**src/rtl/lsu_dmem_master_if.sv**
```systemverilog
// rtl/lsu_dmem_master_if.sv - request/response and dmem port bundle for lsu_dmem_master
interface lsu_dmem_master_if;
  // Core-side request
  logic        req_valid;
  logic        req_ready;
  logic        req_we;
  logic [2:0]  req_funct3;
  logic [31:0] req_addr;
  logic [31:0] req_wdata;
  // Core-side response
  logic        resp_valid;
  logic [31:0] resp_rdata;
  logic        resp_err;
  // dmem port (MemRW: 0 = write, 1 = read)
  logic [31:0] Address;
  logic [31:0] WriteData;
  logic        MemRW;
  logic [2:0]  funct3;
  logic [31:0] ReadData;

  modport master (
    input  req_valid, req_we, req_funct3, req_addr, req_wdata, ReadData,
    output req_ready, resp_valid, resp_rdata, resp_err,
    output Address, WriteData, MemRW, funct3
  );

  modport slave (
    output req_valid, req_we, req_funct3, req_addr, req_wdata, ReadData,
    input  req_ready, resp_valid, resp_rdata, resp_err,
    input  Address, WriteData, MemRW, funct3
  );
endinterface

```
**src/rtl/lsu_dmem_master.sv**
```systemverilog
// rtl/lsu_dmem_master.sv - load/store initiator that splits misaligned accesses into byte cycles
module lsu_dmem_master #(
  parameter bit ALLOW_MISALIGNED = 1'b1
) (
  input logic               clk,
  input logic               rst,
  lsu_dmem_master_if.master bus
);

  typedef enum logic [1:0] {IDLE, ACCESS, SPLIT, DONE} state_t;

  state_t      state, state_nxt;
  logic [1:0]  idx, idx_nxt, idx_inc, last_idx;
  logic        lat_we, lat_we_nxt;
  logic [2:0]  lat_f3, lat_f3_nxt;
  logic [31:0] lat_addr, lat_addr_nxt;
  logic [31:0] lat_wdata, lat_wdata_nxt;
  logic [31:0] asm_q, asm_nxt, asm_full, asm_ext;
  logic        resp_valid_q, resp_valid_nxt;
  logic        resp_err_q, resp_err_nxt;
  logic [31:0] resp_rdata_q, resp_rdata_nxt;
  logic [31:0] address_q, address_nxt;
  logic [31:0] write_data_q, write_data_nxt;
  logic        mem_rw_q, mem_rw_nxt;
  logic [2:0]  dmem_f3_q, dmem_f3_nxt;
  logic        req_legal, req_misaligned;

  // Classify the incoming request: legal funct3 for its direction and natural alignment.
  always_comb begin
    req_legal      = 1'b0;
    req_misaligned = 1'b0;
    if (bus.req_we) begin
      req_legal = (bus.req_funct3 inside {3'b000, 3'b001, 3'b010});
    end else begin
      req_legal = (bus.req_funct3 inside {3'b000, 3'b001, 3'b010, 3'b100, 3'b101});
    end
    case (bus.req_funct3[1:0])
      2'b01:   req_misaligned = bus.req_addr[0];
      2'b10:   req_misaligned = (bus.req_addr[1:0] != 2'b00);
      default: req_misaligned = 1'b0;
    endcase
  end

  // Merge the byte read this cycle into the assembly value and apply the load extension.
  always_comb begin
    asm_full = asm_q;
    case (idx)
      2'd0:    asm_full[7:0]   = bus.ReadData[7:0];
      2'd1:    asm_full[15:8]  = bus.ReadData[7:0];
      2'd2:    asm_full[23:16] = bus.ReadData[7:0];
      default: asm_full[31:24] = bus.ReadData[7:0];
    endcase
    case (lat_f3)
      3'b001:  asm_ext = {{16{asm_full[15]}}, asm_full[15:0]};
      3'b101:  asm_ext = {16'h0000, asm_full[15:0]};
      default: asm_ext = asm_full;
    endcase
    last_idx = (lat_f3[1:0] == 2'b01) ? 2'd1 : 2'd3;
    idx_inc  = idx + 2'd1;
  end

  // Next state and next registered outputs; MemRW falls back to read unless a write is due.
  always_comb begin
    state_nxt      = state;
    idx_nxt        = idx;
    lat_we_nxt     = lat_we;
    lat_f3_nxt     = lat_f3;
    lat_addr_nxt   = lat_addr;
    lat_wdata_nxt  = lat_wdata;
    asm_nxt        = asm_q;
    resp_valid_nxt = 1'b0;
    resp_err_nxt   = resp_err_q;
    resp_rdata_nxt = resp_rdata_q;
    address_nxt    = address_q;
    write_data_nxt = write_data_q;
    mem_rw_nxt     = 1'b1;
    dmem_f3_nxt    = dmem_f3_q;
    case (state)
      IDLE: begin
        if (bus.req_valid) begin
          lat_we_nxt    = bus.req_we;
          lat_f3_nxt    = bus.req_funct3;
          lat_addr_nxt  = bus.req_addr;
          lat_wdata_nxt = bus.req_wdata;
          idx_nxt       = 2'd0;
          asm_nxt       = 32'h0;
          if (!req_legal || (req_misaligned && !ALLOW_MISALIGNED)) begin
            state_nxt      = DONE;
            resp_valid_nxt = 1'b1;
            resp_err_nxt   = 1'b1;
            resp_rdata_nxt = 32'h0;
          end else if (req_misaligned) begin
            state_nxt      = SPLIT;
            address_nxt    = bus.req_addr;
            dmem_f3_nxt    = bus.req_we ? 3'b000 : 3'b100;
            write_data_nxt = {24'h0, bus.req_wdata[7:0]};
            mem_rw_nxt     = ~bus.req_we;
          end else begin
            state_nxt      = ACCESS;
            address_nxt    = bus.req_addr;
            dmem_f3_nxt    = bus.req_funct3;
            write_data_nxt = bus.req_wdata;
            mem_rw_nxt     = ~bus.req_we;
          end
        end
      end
      ACCESS: begin
        state_nxt      = DONE;
        resp_valid_nxt = 1'b1;
        resp_err_nxt   = 1'b0;
        resp_rdata_nxt = lat_we ? 32'h0 : bus.ReadData;
      end
      SPLIT: begin
        asm_nxt = asm_full;
        if (idx == last_idx) begin
          state_nxt      = DONE;
          resp_valid_nxt = 1'b1;
          resp_err_nxt   = 1'b0;
          resp_rdata_nxt = lat_we ? 32'h0 : asm_ext;
        end else begin
          idx_nxt        = idx_inc;
          address_nxt    = lat_addr + {30'h0, idx_inc};
          write_data_nxt = {24'h0, lat_wdata[{idx_inc, 3'b000} +: 8]};
          mem_rw_nxt     = ~lat_we;
        end
      end
      DONE: begin
        state_nxt = IDLE;
      end
    endcase
  end

  // State and output registers; reset parks dmem in a harmless read of address 0.
  always_ff @(posedge clk or posedge rst) begin
    if (rst) begin
      state        <= IDLE;
      idx          <= 2'd0;
      lat_we       <= 1'b0;
      lat_f3       <= 3'b000;
      lat_addr     <= 32'h0;
      lat_wdata    <= 32'h0;
      asm_q        <= 32'h0;
      resp_valid_q <= 1'b0;
      resp_err_q   <= 1'b0;
      resp_rdata_q <= 32'h0;
      address_q    <= 32'h0;
      write_data_q <= 32'h0;
      mem_rw_q     <= 1'b1;
      dmem_f3_q    <= 3'b010;
    end else begin
      state        <= state_nxt;
      idx          <= idx_nxt;
      lat_we       <= lat_we_nxt;
      lat_f3       <= lat_f3_nxt;
      lat_addr     <= lat_addr_nxt;
      lat_wdata    <= lat_wdata_nxt;
      asm_q        <= asm_nxt;
      resp_valid_q <= resp_valid_nxt;
      resp_err_q   <= resp_err_nxt;
      resp_rdata_q <= resp_rdata_nxt;
      address_q    <= address_nxt;
      write_data_q <= write_data_nxt;
      mem_rw_q     <= mem_rw_nxt;
      dmem_f3_q    <= dmem_f3_nxt;
    end
  end

  assign bus.req_ready  = (state == IDLE);
  assign bus.resp_valid = resp_valid_q;
  assign bus.resp_err   = resp_err_q;
  assign bus.resp_rdata = resp_rdata_q;
  assign bus.Address    = address_q;
  assign bus.WriteData  = write_data_q;
  assign bus.MemRW      = mem_rw_q;
  assign bus.funct3     = dmem_f3_q;

endmodule
```
**src/flat_wrapper.sv**
```systemverilog
// flat-port wrapper written by rule: the top's interface ports become plain ports
module lsu_dmem_master_flat 
#(
  parameter bit ALLOW_MISALIGNED = 1'b1
)
  (clk, rst, bus_req_valid, bus_req_we, bus_req_funct3, bus_req_addr, bus_req_wdata, bus_ReadData, bus_req_ready, bus_resp_valid, bus_resp_rdata, bus_resp_err, bus_Address, bus_WriteData, bus_MemRW, bus_funct3);
  lsu_dmem_master_if bus_i ();
  input logic clk;
  input logic rst;
  input wire logic [$bits(bus_i.req_valid)-1:0] bus_req_valid;
  input wire logic [$bits(bus_i.req_we)-1:0] bus_req_we;
  input wire logic [$bits(bus_i.req_funct3)-1:0] bus_req_funct3;
  input wire logic [$bits(bus_i.req_addr)-1:0] bus_req_addr;
  input wire logic [$bits(bus_i.req_wdata)-1:0] bus_req_wdata;
  input wire logic [$bits(bus_i.ReadData)-1:0] bus_ReadData;
  output wire logic [$bits(bus_i.req_ready)-1:0] bus_req_ready;
  output wire logic [$bits(bus_i.resp_valid)-1:0] bus_resp_valid;
  output wire logic [$bits(bus_i.resp_rdata)-1:0] bus_resp_rdata;
  output wire logic [$bits(bus_i.resp_err)-1:0] bus_resp_err;
  output wire logic [$bits(bus_i.Address)-1:0] bus_Address;
  output wire logic [$bits(bus_i.WriteData)-1:0] bus_WriteData;
  output wire logic [$bits(bus_i.MemRW)-1:0] bus_MemRW;
  output wire logic [$bits(bus_i.funct3)-1:0] bus_funct3;
  assign bus_i.req_valid = bus_req_valid;
  assign bus_i.req_we = bus_req_we;
  assign bus_i.req_funct3 = bus_req_funct3;
  assign bus_i.req_addr = bus_req_addr;
  assign bus_i.req_wdata = bus_req_wdata;
  assign bus_i.ReadData = bus_ReadData;
  assign bus_req_ready = bus_i.req_ready;
  assign bus_resp_valid = bus_i.resp_valid;
  assign bus_resp_rdata = bus_i.resp_rdata;
  assign bus_resp_err = bus_i.resp_err;
  assign bus_Address = bus_i.Address;
  assign bus_WriteData = bus_i.WriteData;
  assign bus_MemRW = bus_i.MemRW;
  assign bus_funct3 = bus_i.funct3;
  lsu_dmem_master #(.ALLOW_MISALIGNED(ALLOW_MISALIGNED)) u_core (.clk(clk), .rst(rst), .bus(bus_i));
endmodule
```
**config.mk**
```make
export PLATFORM = asap7
export DESIGN_NAME = lsu_dmem_master_flat
export DESIGN_NICKNAME = d
export VERILOG_FILES = /design/src/rtl/lsu_dmem_master_if.sv /design/src/rtl/lsu_dmem_master.sv /design/src/flat_wrapper.sv
export SDC_FILE = /design/constraint.sdc
export NUM_CORES = 1
export LEC_CHECK = 0
export BUFFER_PORTS_ARGS = -buffer_cell BUFx2_ASAP7_75t_R
export CORE_ASPECT_RATIO = 1.75
export CORE_MARGIN = 1.2
export CORE_UTILIZATION = 53
export CORNER = BC
export CTS_CLUSTER_DIAMETER = 8
export DETAILED_ROUTE_END_ITERATION = 8
export GPL_TIMING_DRIVEN = 0
export PLACE_DENSITY_LB_ADDON = 0.3
export SYNTH_ARGS = -nofsm -noshare
export SYNTH_HDL_FRONTEND = slang
export SYNTH_SLANG_ARGS = --single-unit
```
**constraint.sdc**
```tcl
# times in ps, capacitances in fF
create_clock -name clk -period 630 [get_ports clk]
set_clock_uncertainty 20 [all_clocks]
set_input_delay 0 -clock clk [delete_from_list [all_inputs] [get_ports clk]]
set_output_delay 0 -clock clk [all_outputs]
set_load 0.5 [all_outputs]
```
**asap7_excerpts/config.mk**
```make
# Some lines of asap7/config.mk
# The design's config.mk overrides what is set with ?=.
export DONT_USE_CELLS          = *x1p*_ASAP7* *xp*_ASAP7*
export DONT_USE_CELLS          += SDF* ICG*
export IO_PLACER_H             ?= M4
export IO_PLACER_V             ?= M5
export MIN_ROUTING_LAYER       ?= M2
export MIN_CLK_ROUTING_LAYER   ?= M4
export MAX_ROUTING_LAYER       ?= M7
```
**asap7_excerpts/tech.lef**
```lef
# Some lines of asap7/lef/asap7_tech_1x_201209.lef
LAYER M1
  TYPE ROUTING ;
  DIRECTION VERTICAL ;
  PITCH 0.036 ;
  WIDTH 0.018 ;
END M1
LAYER M2
  TYPE ROUTING ;
  DIRECTION HORIZONTAL ;
  WIDTH 0.018 ;
  PITCH 0.045 0.036 ;
END M2
LAYER M3
  TYPE ROUTING ;
  DIRECTION VERTICAL ;
  PITCH 0.036 ;
  WIDTH 0.018 ;
END M3
LAYER M4
  TYPE ROUTING ;
  DIRECTION HORIZONTAL ;
  PITCH 0.048 ;
  WIDTH 0.024 ;
END M4
LAYER M5
  TYPE ROUTING ;
  DIRECTION VERTICAL ;
  PITCH 0.048 ;
  WIDTH 0.024 ;
END M5
LAYER M6
  TYPE ROUTING ;
  DIRECTION HORIZONTAL ;
  PITCH 0.064 ;
  WIDTH 0.032 ;
END M6
LAYER M7
  TYPE ROUTING ;
  DIRECTION VERTICAL ;
  PITCH 0.064 ;
  WIDTH 0.032 ;
  TYPE ROUTING ;
  DIRECTION VERTICAL ;
END M7
# Some lines of asap7/lef/asap7sc7p5t_28_R_1x_220121a.lef
SITE asap7sc7p5t
  CLASS CORE ;
  SIZE 0.054 BY 0.270 ;
END asap7sc7p5t
```
**asap7_excerpts/setRC.tcl**
```tcl
# Some lines of asap7/setRC.tcl
# Resistance in kohm and capacitance in fF, per um of wire. Final timing uses extracted values instead.
set_layer_rc -layer M2 -resistance 4.62311E-02 -capacitance 1.84542E-01
set_layer_rc -layer M3 -resistance 3.63251E-02 -capacitance 1.53955E-01
set_layer_rc -layer M4 -resistance 2.03083E-02 -capacitance 1.89434E-01
set_layer_rc -layer M5 -resistance 1.93005E-02 -capacitance 1.71593E-01
set_layer_rc -layer M6 -resistance 1.18619E-02 -capacitance 1.76146E-01
set_layer_rc -layer M7 -resistance 1.25311E-02 -capacitance 1.47030E-01
set_wire_rc -signal -resistance 3.23151E-02 -capacitance 1.73323E-01
set_wire_rc -clock -resistance 5.13971E-02 -capacitance 1.44549E-01
```
**asap7_excerpts/cells.lib**
```liberty
/* Excerpt of the cell library that the flow read, with its values unchanged. It holds, for a
   selection of cell families, the type with the most total area after synthesis of run 1. It also
   covers part of the worst setup path after synthesis of run 1. Delay tables are given for some
   arcs of that path, cut to the rows and columns near its slews and loads. Where several tables fit
   an arc's edges, the slowest sets its delay; tables that set no delay on this path are left out.
   All files have the units and conditions of the first. Other cells, attributes and tables are
   omitted. */
/* asap7/lib/NLDM/asap7sc7p5t_AO_RVT_FF_nldm_211120.lib.gz */
library (asap7sc7p5t_AO_RVT_FF_nldm_211120) {
  delay_model : table_lookup;
  capacitive_load_unit (1,ff);
  leakage_power_unit : "1pW";
  time_unit : "1ps";
  voltage_unit : "1V";
  nom_temperature : 0;
  nom_voltage : 0.77;
  operating_conditions (PVT_0P77V_0C) {
    process : 1;
    temperature : 0;
    voltage : 0.77;
  }
  cell (AO21x1_ASAP7_75t_R) {
    area : 0.08748;
    leakage_power () {
      value : 82.0151;
    }
    pin (Y) {
      direction : output;
      function : "(A1 * A2) + (B)";
      max_capacitance : 46.08;
    }
    pin (A1) {
      direction : input;
      capacitance : 0.620008;
    }
    pin (A2) {
      direction : input;
      capacitance : 0.634173;
    }
    pin (B) {
      direction : input;
      capacitance : 0.634463;
    }
  }
}
/* asap7/lib/NLDM/asap7sc7p5t_INVBUF_RVT_FF_nldm_220122.lib.gz */
library (asap7sc7p5t_INVBUF_RVT_FF_nldm_211120) {
  lu_table_template (delay_template_7x7_x1) {
    variable_1 : input_net_transition;
    variable_2 : total_output_net_capacitance;
  }
  cell (BUFx2_ASAP7_75t_R) {
    area : 0.0729;
    pin (Y) {
      direction : output;
      function : "A";
      max_capacitance : 92.16;
      timing () {
        related_pin : "A";
        timing_sense : positive_unate;
        timing_type : combinational;
        cell_rise (delay_template_7x7_x1) {
          index_1 ("5, 10, 20, 40, 80");
          index_2 ("1.44, 2.88, 5.76, 11.52, 23.04");
          values ( \
            "12.833, 15.1458, 19.2469, 27.0069, 42.2618", \
            "14.375, 16.6819, 20.7855, 28.5441, 43.7948", \
            "17.1077, 19.4002, 23.4934, 31.2509, 46.5124", \
            "20.8177, 23.184, 27.2907, 35.1222, 50.3904", \
            "25.6039, 28.1015, 32.3042, 40.0777, 55.4388" \
          );
        }
      }
    }
    pin (A) {
      direction : input;
      capacitance : 0.577042;
    }
  }
  cell (INVx1_ASAP7_75t_R) {
    area : 0.04374;
    leakage_power () {
      value : 32.6162;
    }
    pin (Y) {
      direction : output;
      function : "!A";
      max_capacitance : 46.08;
    }
    pin (A) {
      direction : input;
      capacitance : 0.683716;
    }
  }
}
/* asap7/lib/NLDM/asap7sc7p5t_OA_RVT_FF_nldm_211120.lib.gz */
library (asap7sc7p5t_OA_RVT_FF_nldm_211120) {
  lu_table_template (delay_template_7x7_x1) {
    variable_1 : input_net_transition;
    variable_2 : total_output_net_capacitance;
  }
  cell (OA21x2_ASAP7_75t_R) {
    area : 0.10206;
    leakage_power () {
      value : 118.393;
    }
    pin (Y) {
      direction : output;
      function : "(A1 * B) + (A2 * B)";
      max_capacitance : 92.16;
    }
    pin (A1) {
      direction : input;
      capacitance : 0.618357;
    }
    pin (A2) {
      direction : input;
      capacitance : 0.64849;
    }
    pin (B) {
      direction : input;
      capacitance : 0.636321;
    }
  }
  cell (OA221x2_ASAP7_75t_R) {
    area : 0.23328;
    pin (Y) {
      direction : output;
      function : "(A1 * B1 * C) + (A1 * B2 * C) + (A2 * B1 * C) + (A2 * B2 * C)";
      max_capacitance : 92.16;
      timing () {
        related_pin : "B1";
        timing_sense : positive_unate;
        timing_type : combinational;
        when : "(A1 * !A2 * !B2 * C)";
        cell_rise (delay_template_7x7_x1) {
          index_1 ("5, 10, 20");
          index_2 ("1.44, 2.88");
          values ( \
            "15.9008, 18.4946", \
            "16.9185, 19.5116", \
            "18.8869, 21.4899" \
          );
        }
      }
    }
    pin (A1) {
      direction : input;
      capacitance : 0.961795;
    }
    pin (A2) {
      direction : input;
      capacitance : 1.02501;
    }
    pin (B1) {
      direction : input;
      capacitance : 0.942725;
    }
    pin (B2) {
      direction : input;
      capacitance : 1.00898;
    }
    pin (C) {
      direction : input;
      capacitance : 0.985599;
    }
  }
}
/* asap7/lib/NLDM/asap7sc7p5t_SIMPLE_RVT_FF_nldm_211120.lib.gz */
library (asap7sc7p5t_SIMPLE_RVT_FF_nldm_250407) {
  lu_table_template (delay_template_7x7) {
    variable_1 : input_net_transition;
    variable_2 : total_output_net_capacitance;
  }
  cell (AND2x2_ASAP7_75t_R) {
    area : 0.08748;
    pin (Y) {
      direction : output;
      function : "(A * B)";
      max_capacitance : 92.16;
      timing () {
        related_pin : "B";
        timing_sense : positive_unate;
        timing_type : combinational;
        cell_rise (delay_template_7x7) {
          index_1 ("20, 40, 80");
          index_2 ("1.44, 2.88");
          values ( \
            "18.674, 21.1732", \
            "22.2, 24.7497", \
            "26.787, 29.3834" \
          );
        }
      }
    }
    pin (A) {
      direction : input;
      capacitance : 0.565527;
    }
    pin (B) {
      direction : input;
      capacitance : 0.577011;
    }
  }
  cell (FAx1_ASAP7_75t_R) {
    area : 0.20412;
    pin (CON) {
      direction : output;
      function : "(!A * !B) + (!A * !CI) + (!B * !CI)";
      max_capacitance : 46.08;
      timing () {
        related_pin : "B";
        timing_sense : negative_unate;
        timing_type : combinational;
        when : "(!A * CI)";
        cell_rise (delay_template_7x7) {
          index_1 ("10, 20, 40");
          index_2 ("1.44, 2.88");
          values ( \
            "20.2073, 27.7432", \
            "23.1567, 30.7468", \
            "29.095, 36.9912" \
          );
        }
      }
    }
    pin (SN) {
      direction : output;
      function : "(A * B * !CI) + (A * !B * CI) + (!A * B * CI) + (!A * !B * !CI)";
      max_capacitance : 46.08;
    }
    pin (A) {
      direction : input;
      capacitance : 2.04328;
    }
    pin (B) {
      direction : input;
      capacitance : 2.24198;
    }
    pin (CI) {
      direction : input;
      capacitance : 1.65129;
    }
  }
  cell (NAND2x1_ASAP7_75t_R) {
    area : 0.08748;
    cell_leakage_power : 73.0228;
    leakage_power () {
      value : 73.0228;
    }
    pin (Y) {
      direction : output;
      function : "(!A) + (!B)";
      max_capacitance : 46.08;
    }
    pin (A) {
      direction : input;
      capacitance : 1.07898;
    }
    pin (B) {
      direction : input;
      capacitance : 1.08055;
    }
  }
  cell (XOR2x2_ASAP7_75t_R) {
    area : 0.16038;
    pin (Y) {
      direction : output;
      function : "(A * !B) + (!A * B)";
      max_capacitance : 92.16;
      timing () {
        related_pin : "B";
        timing_sense : non_unate;
        timing_type : combinational;
        cell_rise (delay_template_7x7) {
          index_1 ("10, 20, 40");
          index_2 ("1.44, 2.88");
          values ( \
            "25.3921, 28.0178", \
            "28.3523, 30.9757", \
            "32.7811, 35.3928" \
          );
        }
      }
    }
    pin (A) {
      direction : input;
      capacitance : 0.995826;
    }
    pin (B) {
      direction : input;
      capacitance : 1.08174;
    }
  }
}
/* asap7/lib/NLDM/asap7sc7p5t_SEQ_RVT_FF_nldm_220123.lib */
library (asap7sc7p5t_SEQ_RVT_FF_nldm_220123) {
  lu_table_template (delay_template_7x7) {
    variable_1 : input_net_transition;
    variable_2 : total_output_net_capacitance;
  }
  cell (DFFASRHQNx1_ASAP7_75t_R) {
    area : 0.37908;
    leakage_power () {
      value : 190.671;
    }
    pin (QN) {
      direction : output;
      function : "IQN";
      max_capacitance : 46.08;
      timing () {
        related_pin : "CLK";
        timing_sense : non_unate;
        timing_type : rising_edge;
        cell_rise (delay_template_7x7) {
          index_1 ("5, 10");
          index_2 ("0.72, 1.44, 2.88");
          values ( \
            "36.9439, 40.4758, 46.3054", \
            "38.459, 42.001, 47.8334" \
          );
        }
      }
    }
    pin (CLK) {
      direction : input;
      capacitance : 0.503152;
    }
    pin (D) {
      direction : input;
      capacitance : 0.623429;
    }
    pin (RESETN) {
      direction : input;
      capacitance : 0.802909;
    }
    pin (SETN) {
      direction : input;
      capacitance : 1.16446;
    }
    ff (IQN,IQNN) {
      clear : "!SETN";
      clocked_on : "CLK";
      next_state : "!D";
      preset : "!RESETN";
    }
  }
}
```
**Use of the excerpt's cells after synthesis of run 1**

Cells by type:

| cell type | count | area (um^2) |
|---|---|---|
| DFFASRHQNx1 | 206 | 78.090 |
| OA21x2 | 97 | 9.900 |
| INVx1 | 181 | 7.917 |
| AO21x1 | 89 | 7.786 |
| NAND2x1 | 85 | 7.436 |
| BUFx2 | 87 | 6.342 |
| OA221x2 | 8 | 1.866 |
| XOR2x2 | 9 | 1.443 |
| AND2x2 | 7 | 0.612 |
| FAx1 | 1 | 0.204 |
| types not in the excerpt (26) | 398 | 44.775 |
| all cells | 1168 | 166.372 |

**Slew, load and delay along the worst setup path after synthesis of run 1**

Ideal clock, no wire load.

- Path type: flip-flop to flip-flop
- Clock arrival at the launching flip-flop: 0.0 ps

Arc by arc:

| cell type | pins | edges | slew at the input (ps) | fanout | load capacitance (fF) | arc delay (ps) | output arrival (ps) |
|---|---|---|---|---|---|---|---|
| DFFASRHQNx1 | CLK to QN | rise to rise | 0.0 | 1 | 0.69 | 35.3 | 35.3 |
| BUFx3 | A to Y | rise to rise | 13.3 | 10 | 6.45 | 19.2 | 54.5 |
| BUFx2 | A to Y | rise to rise | 16.1 | 10 | 5.97 | 22.7 | 77.2 |
| BUFx2 | A to Y | rise to rise | 20.7 | 10 | 10.29 | 29.7 | 106.9 |
| AND2x2 | B to Y | rise to rise | 33.4 | 2 | 1.26 | 20.7 | 127.6 |
| BUFx2 | A to Y | rise to rise | 8.6 | 10 | 5.44 | 19.9 | 147.5 |
| NOR2x1 | A to Y | rise to fall | 19.0 | 1 | 2.24 | 14.9 | 162.4 |
| FAx1 | B to CON | fall to rise | 17.6 | 2 | 1.77 | 24.2 | 186.6 |
| INVx1 | A to Y | rise to fall | 37.6 | 7 | 4.62 | 23.2 | 209.8 |
| OR5x1 | C to Y | fall to fall | 30.0 | 1 | 0.69 | 34.0 | 243.8 |
| BUFx3 | A to Y | fall to fall | 11.4 | 8 | 5.77 | 18.6 | 262.4 |
| BUFx6f | A to Y | fall to fall | 12.8 | 10 | 10.61 | 18.2 | 280.5 |
| OR4x1 | D to Y | fall to fall | 12.5 | 1 | 1.08 | 28.1 | 308.6 |
| XOR2x2 | B to Y | fall to rise | 12.2 | 1 | 0.94 | 25.1 | 333.7 |
| OA221x2 | B1 to Y | rise to rise | 7.8 | 1 | 0.62 | 15.0 | 348.8 |

- Arrival: 348.8 ps
- Required time: 595.3 ps
- Slack: 246.5 ps

==> results of run 1 <==
## flip-flops by register name, summed over array words and instances (netlist names), 2 cells and up
signal,flops
u_core.asm_q,32
u_core.bus.Address,32
u_core.bus.WriteData,32
u_core.bus.funct3,3
u_core.bus.resp_rdata,32
u_core.idx,2
u_core.lat_addr,32
u_core.lat_f3,3
u_core.lat_wdata,32
u_core.state,2
## power by group through the flow
stage	sequential [mW]	clock (mW)	combinational [mW]
after floorplan	0.947	0	1.35
after global routing	0.960	0.384	2.07
final	0.952	0.374	2.01
after global placement	0.963	0	1.67
after CTS	0.944	0.370	1.85
after detailed placement	0.956	0	1.69
## layout make-up
class                   count  area [um2]
flip-flops and latches    206       78.09
multi-input cells         680       72.52
fillers                  1230       63.73
repair buffers            824       60.81
tie cells                 206       9.010
inverters                 181       7.946
plain buffers             100       7.800
well taps                 172       5.016
clock buffers              16       4.214
clock inverters             3      0.5686
## kinds of logic (layout without fill, tap and decap cells)
group | Yosys count | after routing | synth area share, %
compound gates | 391 | 391 | 26.59
buf+inv | 281 | 1124 | 9.447
simple gates | 274 | 274 | 15.53
flops | 206 | 206 | 46.94
xor+xnor | 14 | 14 | 1.350
fa+ha+maj | 1 | 1 | 0.1227
other cells | 1 | 206 | 0.02629
## per-layer routing
layer,track usage [%],vias to the layer above
M1,-,5966
M2,27.54,8829
M3,32.84,1837
M4,3.145,272
M5,3.993,9
M6,0,8
M7,0,-
## layout by cell type (no fill, tap or decap), types with 2 or more instances in the layout
cell,Yosys,layout
DFFASRHQNx1_ASAP7_75t_R,206,206
OR2x2_ASAP7_75t_R,26,26
OR3x1_ASAP7_75t_R,57,57
NAND2x1_ASAP7_75t_R,85,85
AO32x1_ASAP7_75t_R,56,56
TIEHIx1_ASAP7_75t_R,1,206
AND5x1_ASAP7_75t_R,24,24
OA221x2_ASAP7_75t_R,8,8
BUFx8_ASAP7_75t_R,0,4
NOR3x1_ASAP7_75t_R,5,5
AOI22x1_ASAP7_75t_R,12,12
XNOR2x2_ASAP7_75t_R,5,5
AOI21x1_ASAP7_75t_R,21,21
BUFx2_ASAP7_75t_R,87,909
BUFx3_ASAP7_75t_R,7,7
AO22x1_ASAP7_75t_R,24,24
OR4x1_ASAP7_75t_R,20,20
INVx3_ASAP7_75t_R,0,2
BUFx16f_ASAP7_75t_R,0,13
OA22x2_ASAP7_75t_R,3,3
OA31x2_ASAP7_75t_R,7,7
INVx1_ASAP7_75t_R,181,180
AND2x2_ASAP7_75t_R,7,7
BUFx6f_ASAP7_75t_R,5,5
XOR2x2_ASAP7_75t_R,9,9
AND3x1_ASAP7_75t_R,17,17
NOR2x1_ASAP7_75t_R,8,8
OAI21x1_ASAP7_75t_R,26,26
OA211x2_ASAP7_75t_R,43,43
AO221x1_ASAP7_75t_R,3,3
OA21x2_ASAP7_75t_R,97,97
AND4x1_ASAP7_75t_R,17,17
AO21x1_ASAP7_75t_R,89,89
OR5x1_ASAP7_75t_R,7,7
## critical path, cell delays in order, from the launching register on
cell and delay (ps):
DFFASRHQNx1_ASAP7_75t_R 40, BUFx3_ASAP7_75t_R 20, BUFx2_ASAP7_75t_R 26, BUFx2_ASAP7_75t_R 32, AND2x2_ASAP7_75t_R 23, BUFx2_ASAP7_75t_R 23
NOR2x1_ASAP7_75t_R 20, FAx1_ASAP7_75t_R 28, INVx1_ASAP7_75t_R 27, OR5x1_ASAP7_75t_R 38, BUFx3_ASAP7_75t_R 20, BUFx2_ASAP7_75t_R 30
OAI21x1_ASAP7_75t_R 14, AOI22x1_ASAP7_75t_R 10, BUFx2_ASAP7_75t_R 17, AOI21x1_ASAP7_75t_R 8, BUFx2_ASAP7_75t_R 14
## through the flow
step | area (um2) | hold WS (ps) | cells
6_report | 246.0 | -0.05326 | 2388
5_1_grt | 246.0 | 0.7731 | 2388
4_1_cts | 227.0 | -57.76 | 2127
3_5_place_dp | 196.2 | -2.577 | 1752
3_3_place_gp | 195.2 | -3.248 | 1749
2_1_floorplan | 175.3 | -18.51 | 1373
## worst min-delay path by stage
stage,start,to,slack [ps]
6_report,bus_req_addr[21],u_core.lat_addr[21]$_DFFE_PP0P_,-0.05
3_3_place_gp,bus_req_addr[2],u_core.lat_addr[2]$_DFFE_PP0P_,-3
2_1_floorplan,bus_req_addr[2],u_core.lat_addr[2]$_DFFE_PP0P_,-19
5_1_grt,bus_ReadData[16],u_core.bus.resp_rdata[16]$_DFFE_PP0P_,0.8
3_5_place_dp,bus_req_addr[2],u_core.lat_addr[2]$_DFFE_PP0P_,-3
4_1_cts,bus_ReadData[0],u_core.asm_q[24]$_DFFE_PP0P_,-58
==> impl_metrics.xml, run 1 <==
<?xml version="1.0" encoding="UTF-8"?>
<metrics>
  <group name="timing">
    <metric name="clock.fmax" unit="MHz">2312</metric>
    <metric name="worstMarginPinSlew" unit="ps">172.3</metric>
    <metric name="final.period_utilization" unit="%">68.64</metric>
    <metric name="finalSetupViolCount" unit="">0</metric>
    <metric name="timing_hold_violations_final" unit="">1</metric>
    <metric name="fin_setup_tns" unit="ps">0</metric>
    <metric name="maxSlewViolCount" unit="">0</metric>
    <metric name="rsz0062_at_grt" unit="">no</metric>
    <metric name="timing.hold.ws" unit="ps">-0.05326</metric>
    <metric name="period_minus_slack" unit="ps">432.4</metric>
    <metric name="setup_slack" unit="ps">197.6</metric>
    <metric name="slew_margin_rel" unit="%">46.15</metric>
  </group>
  <group name="cts">
    <metric name="clk_pin_slew_worst_paths" unit="ps">19</metric>
    <metric name="root_buffer" unit="">BUFx8_ASAP7_75t_R</metric>
    <metric name="cts-root-to-sink-buffers" unit="">3</metric>
    <metric name="cts_setup_buffers" unit="">0</metric>
    <metric name="insertion_delay" unit="ps">65</metric>
    <metric name="htree_num_levels" unit="">1</metric>
    <metric name="numClockSinks" unit="">206</metric>
    <metric name="cts-buffers-inserted" unit="">12</metric>
    <metric name="tritoncts" unit="">done</metric>
    <metric name="post_cts_resized" unit="">0</metric>
    <metric name="cts-hold-fix-buffers" unit="">356</metric>
  </group>
  <group name="routing">
    <metric name="top_layer_used" unit="">M7</metric>
    <metric name="via_per_inst" unit="">7.086</metric>
    <metric name="total_iterations_of_the_first_detailed_routing_run" unit="">4</metric>
    <metric name="detail_route.drc_violations" unit="">0</metric>
    <metric name="wl" unit="um">5632</metric>
    <metric name="via_count" unit="">16920</metric>
    <metric name="detailroute.wirelength.m3" unit="um">3134</metric>
    <metric name="wl_m2" unit="um">1416</metric>
    <metric name="m4_wirelength" unit="um">775</metric>
    <metric name="post_drt_wl_per_cell" unit="um">2.358</metric>
    <metric name="first_iter_violations" unit="">491</metric>
    <metric name="ant_nets" unit="">0</metric>
  </group>
  <group name="critical_path">
    <metric name="worst_ep_required_time" unit="ps">658</metric>
    <metric name="critPathLaunchType" unit="">register</metric>
    <metric name="crit-reg2reg-capture" unit="">u_core.bus.Address[14]$_DFFE_PP0P_</metric>
    <metric name="critical_path.max_fanout" unit="">10</metric>
    <metric name="timing.reg2reg.worst_path_depth" unit="">16</metric>
    <metric name="crit_end" unit="">u_core.bus.Address[14]$_DFFE_PP0P_</metric>
    <metric name="r2r_setup_slack" unit="ps">198</metric>
    <metric name="launch_point_of_the_critical_path" unit="">u_core.idx[0]$_DFFE_PP0P_</metric>
    <metric name="worstReg2RegStart" unit="">u_core.idx[0]$_DFFE_PP0P_</metric>
    <metric name="critPathArrivalTime" unit="ps">461</metric>
    <metric name="setup.worst_path.class" unit="">register to register</metric>
    <metric name="end_kind" unit="">register</metric>
  </group>
  <group name="pwr">
    <metric name="swShare" unit="%">39.93</metric>
    <metric name="combinationalPowerShare" unit="%">60.2</metric>
    <metric name="p_per_area" unit="nW/um2">13550</metric>
    <metric name="power_switching" unit="mW">1.331</metric>
    <metric name="part_of_the_total_power_dissipated_in_the_clock_network" unit="%">11.2</metric>
    <metric name="seq_power_share" unit="%">28.5</metric>
    <metric name="report.power.total" unit="mW">3.334</metric>
    <metric name="vdd_ir_drop_max" unit="mV">4.831</metric>
    <metric name="cell_internal_pwr" unit="mW">2.003</metric>
    <metric name="static-leakage-power" unit="nW">126.2</metric>
  </group>
  <group name="synthesis">
    <metric name="mapped_cells" unit="">1168</metric>
    <metric name="syn-mean-instance-area" unit="um2">0.1424</metric>
    <metric name="synth-seq-cells" unit="">206</metric>
    <metric name="synth.top_cells.by_area" unit="">DFFASRHQNx1_ASAP7_75t_R (47%), OA21x2_ASAP7_75t_R (6.0%), INVx1_ASAP7_75t_R (4.8%), AO21x1_ASAP7_75t_R (4.7%), NAND2x1_ASAP7_75t_R (4.5%)</metric>
    <metric name="synth_top_area_cell" unit="">DFFASRHQNx1_ASAP7_75t_R</metric>
    <metric name="most_common_cell_in_the_synthesized_netlist" unit="">DFFASRHQNx1_ASAP7_75t_R</metric>
    <metric name="netlist-cell-type-count" unit="">36</metric>
    <metric name="syn_area" unit="um2">166.4</metric>
    <metric name="synth_top_area_share" unit="%">46.94</metric>
    <metric name="postSynth.asyncResetShare" unit="%">100.0</metric>
    <metric name="synth_commonest_cells" unit="">DFFASRHQNx1_ASAP7_75t_R (206), INVx1_ASAP7_75t_R (181), OA21x2_ASAP7_75t_R (97)</metric>
    <metric name="synth-warning-count" unit="">1</metric>
    <metric name="ys_dominant_reg_cell" unit="">DFFASRHQNx1_ASAP7_75t_R</metric>
    <metric name="synth-seq-area-share" unit="%">46.94</metric>
  </group>
  <group name="placement">
    <metric name="place_ws" unit="ps">210.8</metric>
    <metric name="io_buf_count" unit="">204</metric>
    <metric name="hpwl_after_detailed_placement" unit="um">3392</metric>
    <metric name="gp_congestion" unit="">0.6095</metric>
  </group>
  <group name="run_status">
    <metric name="outcome" unit="">complete, but fails checks</metric>
    <metric name="failed_checks" unit="">hold timing</metric>
  </group>
  <group name="global_routing">
    <metric name="first_global_vias" unit="">14200</metric>
    <metric name="globalRoute.totalOverflow" unit="">0</metric>
    <metric name="global_route.usage.total" unit="%">14.01</metric>
    <metric name="grt_first_pass_wirelength" unit="um">7399</metric>
    <metric name="grt_max_degree" unit="">61</metric>
  </group>
  <group name="layout">
    <metric name="post-route-util" unit="%">79.42</metric>
    <metric name="post_route_cells_drive_above_1_share" unit="%">51.90</metric>
    <metric name="layout.nets" unit="">2315</metric>
    <metric name="number_of_antenna_repair_diodes" unit="">0</metric>
    <metric name="flow.area_growth_from_synthesis" unit="%">47.85</metric>
  </group>
  <group name="die">
    <metric name="initial_core_util" unit="%">53.72</metric>
    <metric name="fp.coreArea" unit="um2">309.7</metric>
    <metric name="floorplan.die_area" unit="um2">408.1</metric>
    <metric name="chipWidth" unit="um">15.79</metric>
    <metric name="die_y" unit="um">25.84</metric>
    <metric name="ios" unit="">206</metric>
    <metric name="placementRows" unit="">86</metric>
  </group>
  <group name="run">
    <metric name="drv_cap" unit="">0</metric>
  </group>
  <group name="min_path">
    <metric name="holdPathStages" unit="">8</metric>
    <metric name="worstHoldPathType" unit="">primary input to register</metric>
  </group>
</metrics>
Note: power is estimated with default switching activity, not from simulation.
==> run 2: changes to the inputs <==
clock period = 414 ps   (was 630 ps; I/O delays follow)
==> run 2 against run 1 <==
Compared with the run above: the flow now finishes without violations; critical path depth shrank 2; fmax rose by 7.9%; clock power is 50% higher; sequential power grew 52%; sequential cell count did not move.
==> impl_metrics.xml, run 2 (synthesized netlist as in run 1, its figures left out) <==
<?xml version="1.0" encoding="UTF-8"?>
<metrics>
  <group name="run_status">
    <metric name="outcome" unit="">complete, no violations</metric>
  </group>
  <group name="die">
    <metric name="die_y" unit="um">25.84</metric>
    <metric name="initial_core_util" unit="%">53.72</metric>
    <metric name="floorplan.die_area" unit="um2">408.1</metric>
    <metric name="ios" unit="">206</metric>
    <metric name="fp.coreArea" unit="um2">309.7</metric>
    <metric name="placementRows" unit="">86</metric>
    <metric name="chipWidth" unit="um">15.79</metric>
  </group>
  <group name="timing">
    <metric name="maxSlewViolCount" unit="">0</metric>
    <metric name="timing_hold_violations_final" unit="">0</metric>
    <metric name="fin_setup_tns" unit="ps">0</metric>
    <metric name="clock.fmax" unit="MHz">2494</metric>
    <metric name="slew_margin_rel" unit="%">32.75</metric>
    <metric name="finalSetupViolCount" unit="">0</metric>
    <metric name="setup_slack" unit="ps">13.05</metric>
    <metric name="worstMarginPinSlew" unit="ps">215.2</metric>
    <metric name="period_minus_slack" unit="ps">401.0</metric>
    <metric name="final.period_utilization" unit="%">96.85</metric>
  </group>
  <group name="min_path">
    <metric name="holdPathStages" unit="">7</metric>
    <metric name="worstHoldPathType" unit="">primary input to register</metric>
    <metric name="hold_path.startpoint" unit="">bus_ReadData[23]</metric>
    <metric name="min_delay_worst_endpoint" unit="">u_core.bus.resp_rdata[23]$_DFFE_PP0P_</metric>
  </group>
  <group name="critical_path">
    <metric name="path_cells" unit="">BUFx3 &gt; INVx2 &gt; BUFx2 &gt; AND2x2 &gt; BUFx2 &gt; NOR2x1 &gt; FAx1 &gt; INVx2 &gt; OR5x1 &gt; BUFx3 &gt; BUFx6f &gt; OR4x1 &gt; XOR2x2 &gt; OA221x2</metric>
    <metric name="cpPeakStageDelay" unit="ps">40</metric>
    <metric name="worst_ep_required_time" unit="ps">441</metric>
    <metric name="critical_path.max_fanout" unit="">10</metric>
    <metric name="critPathArrivalTime" unit="ps">427</metric>
    <metric name="timing.reg2reg.worst_path_depth" unit="">14</metric>
    <metric name="worstReg2RegStart" unit="">u_core.idx[1]$_DFFE_PP0P_</metric>
    <metric name="launch_point_of_the_critical_path" unit="">u_core.idx[1]$_DFFE_PP0P_</metric>
    <metric name="end_kind" unit="">register</metric>
    <metric name="r2r_setup_slack" unit="ps">13</metric>
    <metric name="critPathLaunchType" unit="">register</metric>
    <metric name="crit-reg2reg-capture" unit="">u_core.bus.Address[17]$_DFFE_PP0P_</metric>
    <metric name="setup.worst_path.class" unit="">register to register</metric>
    <metric name="crit_path_slowest_cell" unit="">DFFASRHQNx1_ASAP7_75t_R</metric>
  </group>
  <group name="routing">
    <metric name="wl_m2" unit="um">1397</metric>
    <metric name="total_iterations_of_the_first_detailed_routing_run" unit="">4</metric>
    <metric name="m4_wirelength" unit="um">711</metric>
    <metric name="detail_route.drc_violations" unit="">0</metric>
    <metric name="ant_nets" unit="">0</metric>
    <metric name="post_drt_wl_per_cell" unit="um">2.315</metric>
    <metric name="via_count" unit="">16720</metric>
    <metric name="first_iter_violations" unit="">395</metric>
    <metric name="detailroute.wirelength.m3" unit="um">3077</metric>
    <metric name="via_per_inst" unit="">7.076</metric>
    <metric name="wl" unit="um">5471</metric>
  </group>
  <group name="layout">
    <metric name="flow.area_growth_from_synthesis" unit="%">46.62</metric>
    <metric name="post_route_cells_drive_above_1_share" unit="%">51.48</metric>
    <metric name="layout.nets" unit="">2290</metric>
    <metric name="layout.cells.non_filler" unit="">2363</metric>
    <metric name="final_cell_mix" unit="">BUFx2_ASAP7_75t_R (884), DFFASRHQNx1_ASAP7_75t_R (206), TIEHIx1_ASAP7_75t_R (206), INVx1_ASAP7_75t_R (177), OA21x2_ASAP7_75t_R (97)</metric>
    <metric name="number_of_antenna_repair_diodes" unit="">0</metric>
    <metric name="layout.cells.most_common" unit="">BUFx2_ASAP7_75t_R</metric>
  </group>
  <group name="cts">
    <metric name="clk_pin_slew_worst_paths" unit="ps">16</metric>
    <metric name="numClockSinks" unit="">206</metric>
    <metric name="htree_num_levels" unit="">1</metric>
    <metric name="insertion_delay" unit="ps">63</metric>
    <metric name="tritoncts" unit="">done</metric>
    <metric name="cts-root-to-sink-buffers" unit="">3</metric>
    <metric name="cts-buffers-inserted" unit="">12</metric>
    <metric name="root_buffer" unit="">BUFx8_ASAP7_75t_R</metric>
  </group>
  <group name="pwr">
    <metric name="vdd_ir_drop_max" unit="mV">5.961</metric>
    <metric name="seq_power_share" unit="%">28.8</metric>
    <metric name="cell_internal_pwr" unit="mW">3.028</metric>
    <metric name="p_per_area" unit="nW/um2">20610</metric>
    <metric name="swShare" unit="%">39.76</metric>
    <metric name="combinationalPowerShare" unit="%">60.1</metric>
    <metric name="power_switching" unit="mW">1.998</metric>
    <metric name="static-leakage-power" unit="nW">124.5</metric>
    <metric name="part_of_the_total_power_dissipated_in_the_clock_network" unit="%">11.2</metric>
    <metric name="report.power.total" unit="mW">5.027</metric>
  </group>
  <group name="run">
    <metric name="drv_cap" unit="">0</metric>
  </group>
  <group name="placement">
    <metric name="hpwl_after_detailed_placement" unit="um">3373</metric>
    <metric name="io_buf_count" unit="">204</metric>
    <metric name="place_inst" unit="">1751</metric>
    <metric name="place_ws" unit="ps">-4.652</metric>
    <metric name="gp_congestion" unit="">0.6116</metric>
  </group>
  <group name="global_routing">
    <metric name="first_global_vias" unit="">14050</metric>
    <metric name="grt_max_degree" unit="">79</metric>
    <metric name="grt_first_pass_wirelength" unit="um">7329</metric>
    <metric name="globalRoute.totalOverflow" unit="">0</metric>
    <metric name="global_route.usage.total" unit="%">13.97</metric>
  </group>
</metrics>
[run 2: layout make-up]
type                            instances  area (um2)
Clock inverter                          3      0.5249
Tie cell                              206       9.010
Buffer                                 99       7.742
Sequential cell                       206       78.09
Timing Repair Buffer                  800       58.82
Fill cell                            1265       65.77
Clock buffer                           16       4.214
Inverter                              181       8.004
Tap cell                              172       5.016
Multi-Input combinational cell        680       72.52
[run 2: what timing repair did]
item | in CTS | in global routing
cloned | 0 | 0
gates resized for setup | 1 | 3
hold buffers | 355 | 239
endpoints found under the setup margin | 2 | 5
pin swaps | 0 | 1
endpoints found under the hold margin | 409 | 133
setup buffers | 0 | 0
[run 2: worst max-delay path by stage]
stage / slack [ps] / cells after the start / to
5_1_grt: -0.4 / 14 / u_core.bus.Address[17]$_DFFE_PP0P_
3_3_place_gp: -4 / 14 / u_core.bus.Address[17]$_DFFE_PP0P_
6_report: 13 / 14 / u_core.bus.Address[17]$_DFFE_PP0P_
3_5_place_dp: -5 / 14 / u_core.bus.Address[17]$_DFFE_PP0P_
4_1_cts: 2 / 14 / u_core.bus.Address[17]$_DFFE_PP0P_
2_1_floorplan: 31 / 14 / u_core.bus.Address[17]$_DFFE_PP0P_
[run 2: power by group through the flow]
stage | clock network (mW) | registers [mW] | logic [mW]
2_1_floorplan | 0 | 1.43 | 2.06
3_3_place_gp | 0 | 1.46 | 2.53
3_5_place_dp | 0 | 1.45 | 2.56
4_1_cts | 0.556 | 1.44 | 2.81
5_1_grt | 0.576 | 1.46 | 3.11
6_report | 0.561 | 1.45 | 3.02
[run 2: layer usage]
layer / global-route usage [%] / share of wire (%)
M2: 27.08 / 26
M3: 33.40 / 56
M4: 2.970 / 13
M5: 3.574 / 5.1
M6: 0.1244 / 0.073
M7: 0.02722 / 0.018
[run 2: metrics by stage]
step | hold WS (ps) | utilization [%] | cell area (um2)
2_1_floorplan | -18.51 | - | 175.4
5_1_grt | 0.2825 | 78.76 | 243.9
4_1_cts | -56.53 | 73.12 | 226.5
3_5_place_dp | -3.205 | 63.26 | 195.9
3_3_place_gp | -3.361 | 63.04 | 195.2
6_report | 2.022 | 78.76 | 243.9
[run 2: worst max-delay path: cells and delay by family (launching register included)]
family | cells | cell delay, ps
AOI/OAI and AO/OA | 1 | 15
xor gates and xnor gates | 1 | 26
buffers and inverters | 7 | 147
and+or+nand+nor | 4 | 100
DFF | 1 | 40
adders and majority gates | 1 | 29
==> run 3: changes to the inputs <==
CORE_UTILIZATION = 35   (was 53)
==> run 3 against run 2 <==
Compared with the run above: largest power group unchanged; register-to-register slack worse by 5 ps; sequential cell count unchanged; worst setup slack worse by 4.6 ps; clock-buffer cell count is 2 higher; first-iteration DRC count decreased by 32%; sequential power is essentially flat; critical endpoint unchanged; highest routed layer is now M5; fmax decreased by 1.1%.
==> impl_metrics.xml, run 3 (synthesized netlist as in run 1, its figures left out) <==
<?xml version="1.0" encoding="UTF-8"?>
<metrics>
  <group name="run_status">
    <metric name="outcome" unit="">complete, no violations</metric>
  </group>
  <group name="die">
    <metric name="die_y" unit="um">31.24</metric>
    <metric name="floorplan.die_area" unit="um2">589.9</metric>
    <metric name="ios" unit="">206</metric>
    <metric name="fp.coreArea" unit="um2">469.8</metric>
    <metric name="initial_core_util" unit="%">35.41</metric>
    <metric name="chipWidth" unit="um">18.88</metric>
    <metric name="placementRows" unit="">106</metric>
  </group>
  <group name="pwr">
    <metric name="power_switching" unit="mW">2.004</metric>
    <metric name="part_of_the_total_power_dissipated_in_the_clock_network" unit="%">13.0</metric>
    <metric name="swShare" unit="%">39.12</metric>
    <metric name="combinationalPowerShare" unit="%">58.9</metric>
    <metric name="p_per_area" unit="nW/um2">20450</metric>
    <metric name="vdd_ir_drop_max" unit="mV">9.655</metric>
    <metric name="static-leakage-power" unit="nW">128.5</metric>
    <metric name="cell_internal_pwr" unit="mW">3.119</metric>
    <metric name="seq_power_share" unit="%">28.1</metric>
    <metric name="report.power.total" unit="mW">5.123</metric>
  </group>
  <group name="critical_path">
    <metric name="setup.worst_path.class" unit="">register to register</metric>
    <metric name="critical_path.max_fanout" unit="">10</metric>
    <metric name="critPathArrivalTime" unit="ps">434</metric>
    <metric name="critPathLaunchType" unit="">register</metric>
    <metric name="r2r_setup_slack" unit="ps">8</metric>
    <metric name="end_kind" unit="">register</metric>
    <metric name="worst_ep_required_time" unit="ps">442</metric>
  </group>
  <group name="timing">
    <metric name="slew_margin_rel" unit="%">43.49</metric>
    <metric name="period_minus_slack" unit="ps">405.6</metric>
    <metric name="timing_hold_violations_final" unit="">0</metric>
    <metric name="worstMarginPinSlew" unit="ps">180.8</metric>
    <metric name="finalSetupViolCount" unit="">0</metric>
    <metric name="setup_slack" unit="ps">8.434</metric>
    <metric name="maxSlewViolCount" unit="">0</metric>
    <metric name="final.period_utilization" unit="%">97.96</metric>
    <metric name="timing.hold.ws" unit="ps">0.8706</metric>
    <metric name="rsz0062_at_grt" unit="">no</metric>
    <metric name="clock.fmax" unit="MHz">2466</metric>
  </group>
  <group name="global_routing">
    <metric name="grt_first_pass_wirelength" unit="um">7563</metric>
    <metric name="global_route.usage.total" unit="%">9.979</metric>
    <metric name="first_global_vias" unit="">13870</metric>
    <metric name="grt_max_degree" unit="">73</metric>
    <metric name="globalRoute.totalOverflow" unit="">0</metric>
  </group>
  <group name="layout">
    <metric name="layout.nets" unit="">2340</metric>
    <metric name="number_of_antenna_repair_diodes" unit="">0</metric>
    <metric name="layout.cells.most_common" unit="">BUFx2_ASAP7_75t_R</metric>
    <metric name="layout.cells.non_filler" unit="">2456</metric>
    <metric name="final_cell_mix" unit="">BUFx2_ASAP7_75t_R (931), DFFASRHQNx1_ASAP7_75t_R (206), TIEHIx1_ASAP7_75t_R (206), INVx1_ASAP7_75t_R (177), OA21x2_ASAP7_75t_R (97)</metric>
    <metric name="flow.area_growth_from_synthesis" unit="%">50.59</metric>
    <metric name="post_route_cells_drive_above_1_share" unit="%">52.63</metric>
  </group>
  <group name="cts">
    <metric name="numClockSinks" unit="">206</metric>
    <metric name="cts-root-to-sink-buffers" unit="">3</metric>
    <metric name="insertion_delay" unit="ps">65</metric>
    <metric name="htree_num_levels" unit="">1</metric>
    <metric name="clk_pin_slew_worst_paths" unit="ps">14</metric>
    <metric name="cts-buffers-inserted" unit="">14</metric>
    <metric name="root_buffer" unit="">BUFx8_ASAP7_75t_R</metric>
    <metric name="tritoncts" unit="">done</metric>
  </group>
  <group name="placement">
    <metric name="gp_congestion" unit="">0.5555</metric>
    <metric name="hpwl_after_detailed_placement" unit="um">3647</metric>
    <metric name="io_buf_count" unit="">204</metric>
    <metric name="place_inst" unit="">1792</metric>
    <metric name="place_ws" unit="ps">-10.21</metric>
  </group>
  <group name="min_path">
    <metric name="worstHoldPathType" unit="">primary input to register</metric>
  </group>
  <group name="routing">
    <metric name="ant_nets" unit="">0</metric>
    <metric name="via_count" unit="">15800</metric>
    <metric name="total_iterations_of_the_first_detailed_routing_run" unit="">4</metric>
    <metric name="first_iter_violations" unit="">270</metric>
    <metric name="via_per_inst" unit="">6.432</metric>
    <metric name="detail_route.drc_violations" unit="">0</metric>
    <metric name="post_drt_wl_per_cell" unit="um">2.131</metric>
    <metric name="wl" unit="um">5233</metric>
  </group>
  <group name="run">
    <metric name="drv_cap" unit="">0</metric>
  </group>
</metrics>
run 3: worst max-delay path, cell delays in order (launching register included):
cell and delay (ps):
DFFASRHQNx1_ASAP7_75t_R 39, BUFx3_ASAP7_75t_R 22, INVx2_ASAP7_75t_R 18, BUFx2_ASAP7_75t_R 26, AND2x2_ASAP7_75t_R 18, BUFx2_ASAP7_75t_R 24, NOR2x1_ASAP7_75t_R 19, FAx1_ASAP7_75t_R 30
INVx2_ASAP7_75t_R 19, OR5x1_ASAP7_75t_R 37, BUFx3_ASAP7_75t_R 21, BUFx6f_ASAP7_75t_R 20, OR4x1_ASAP7_75t_R 29, XOR2x2_ASAP7_75t_R 26, OA221x2_ASAP7_75t_R 16
run 3: path summary, 6_finish.rpt:
path	start	endpoint	cells past startpoint
setup / recovery	u_core.idx[1]$_DFFE_PP0P_	u_core.bus.Address[17]$_DFFE_PP0P_	14
min in group asynchronous	rst	u_core.bus.Address[8]$_DFFE_PP0P_	10
setup reg to reg	u_core.idx[1]$_DFFE_PP0P_	u_core.bus.Address[17]$_DFFE_PP0P_	14
max in group asynchronous	rst	u_core.lat_wdata[15]$_DFFE_PP0P_	12
hold / removal	bus_ReadData[11]	u_core.bus.resp_rdata[11]$_DFFE_PP0P_	8
hold reg to reg	u_core.bus.resp_err$_DFFE_PP0P_	u_core.bus.resp_err$_DFFE_PP0P_	1
run 3: metal layers:
layer	part of all wire, %	global-route usage (%)	routed length (um)
M2	33	21.01	1748
M6	0	0	0
M7	0	0	0
M4	8.5	2.095	445
M3	55	23.14	2892
M5	2.8	1.708	146
run 3: power by group through the flow:
| stage | registers (mW) | logic, mW | clock network (mW) |
|---|---|---|---|
| 2_1_floorplan | 1.43 | 2.06 | 0 |
| 3_3_place_gp | 1.46 | 2.57 | 0 |
| 3_5_place_dp | 1.46 | 2.59 | 0 |
| 4_1_cts | 1.44 | 2.85 | 0.674 |
| 5_1_grt | 1.46 | 3.14 | 0.696 |
| 6_report | 1.44 | 3.02 | 0.668 |
run 3: area by class of cell:
type | count | area (um2)
tie | 206 | 9.010
clock inverter | 6 | 1.516
sequential | 206 | 78.09
clock buffer | 18 | 4.913
multi-input combinational | 680 | 72.52
tap | 212 | 6.182
inverter | 181 | 8.004
fill | 2468 | 219.3
buffer | 99 | 7.742
timing repair buffer | 848 | 62.56
run 3: timing repair:
action,CTS,global route
hold endpoints to repair,409,140
resized for setup,2,2
gates cloned,0,0
hold buffers,365,276
pin swaps,0,1
setup buffers,0,0
endpoints found under the setup margin,4,4
run 3: metrics by stage:
step / util (%) / TNS, ps / cell area (um2)
3_3_place_gp: 41.80 / -10.52 / 196.4
3_5_place_dp: 42.02 / -15.24 / 197.4
5_1_grt: 53.33 / 0 / 250.5
2_1_floorplan: - / 0 / 175.4
6_report: 53.33 / 0 / 250.5
4_1_cts: 49.04 / 0 / 230.4
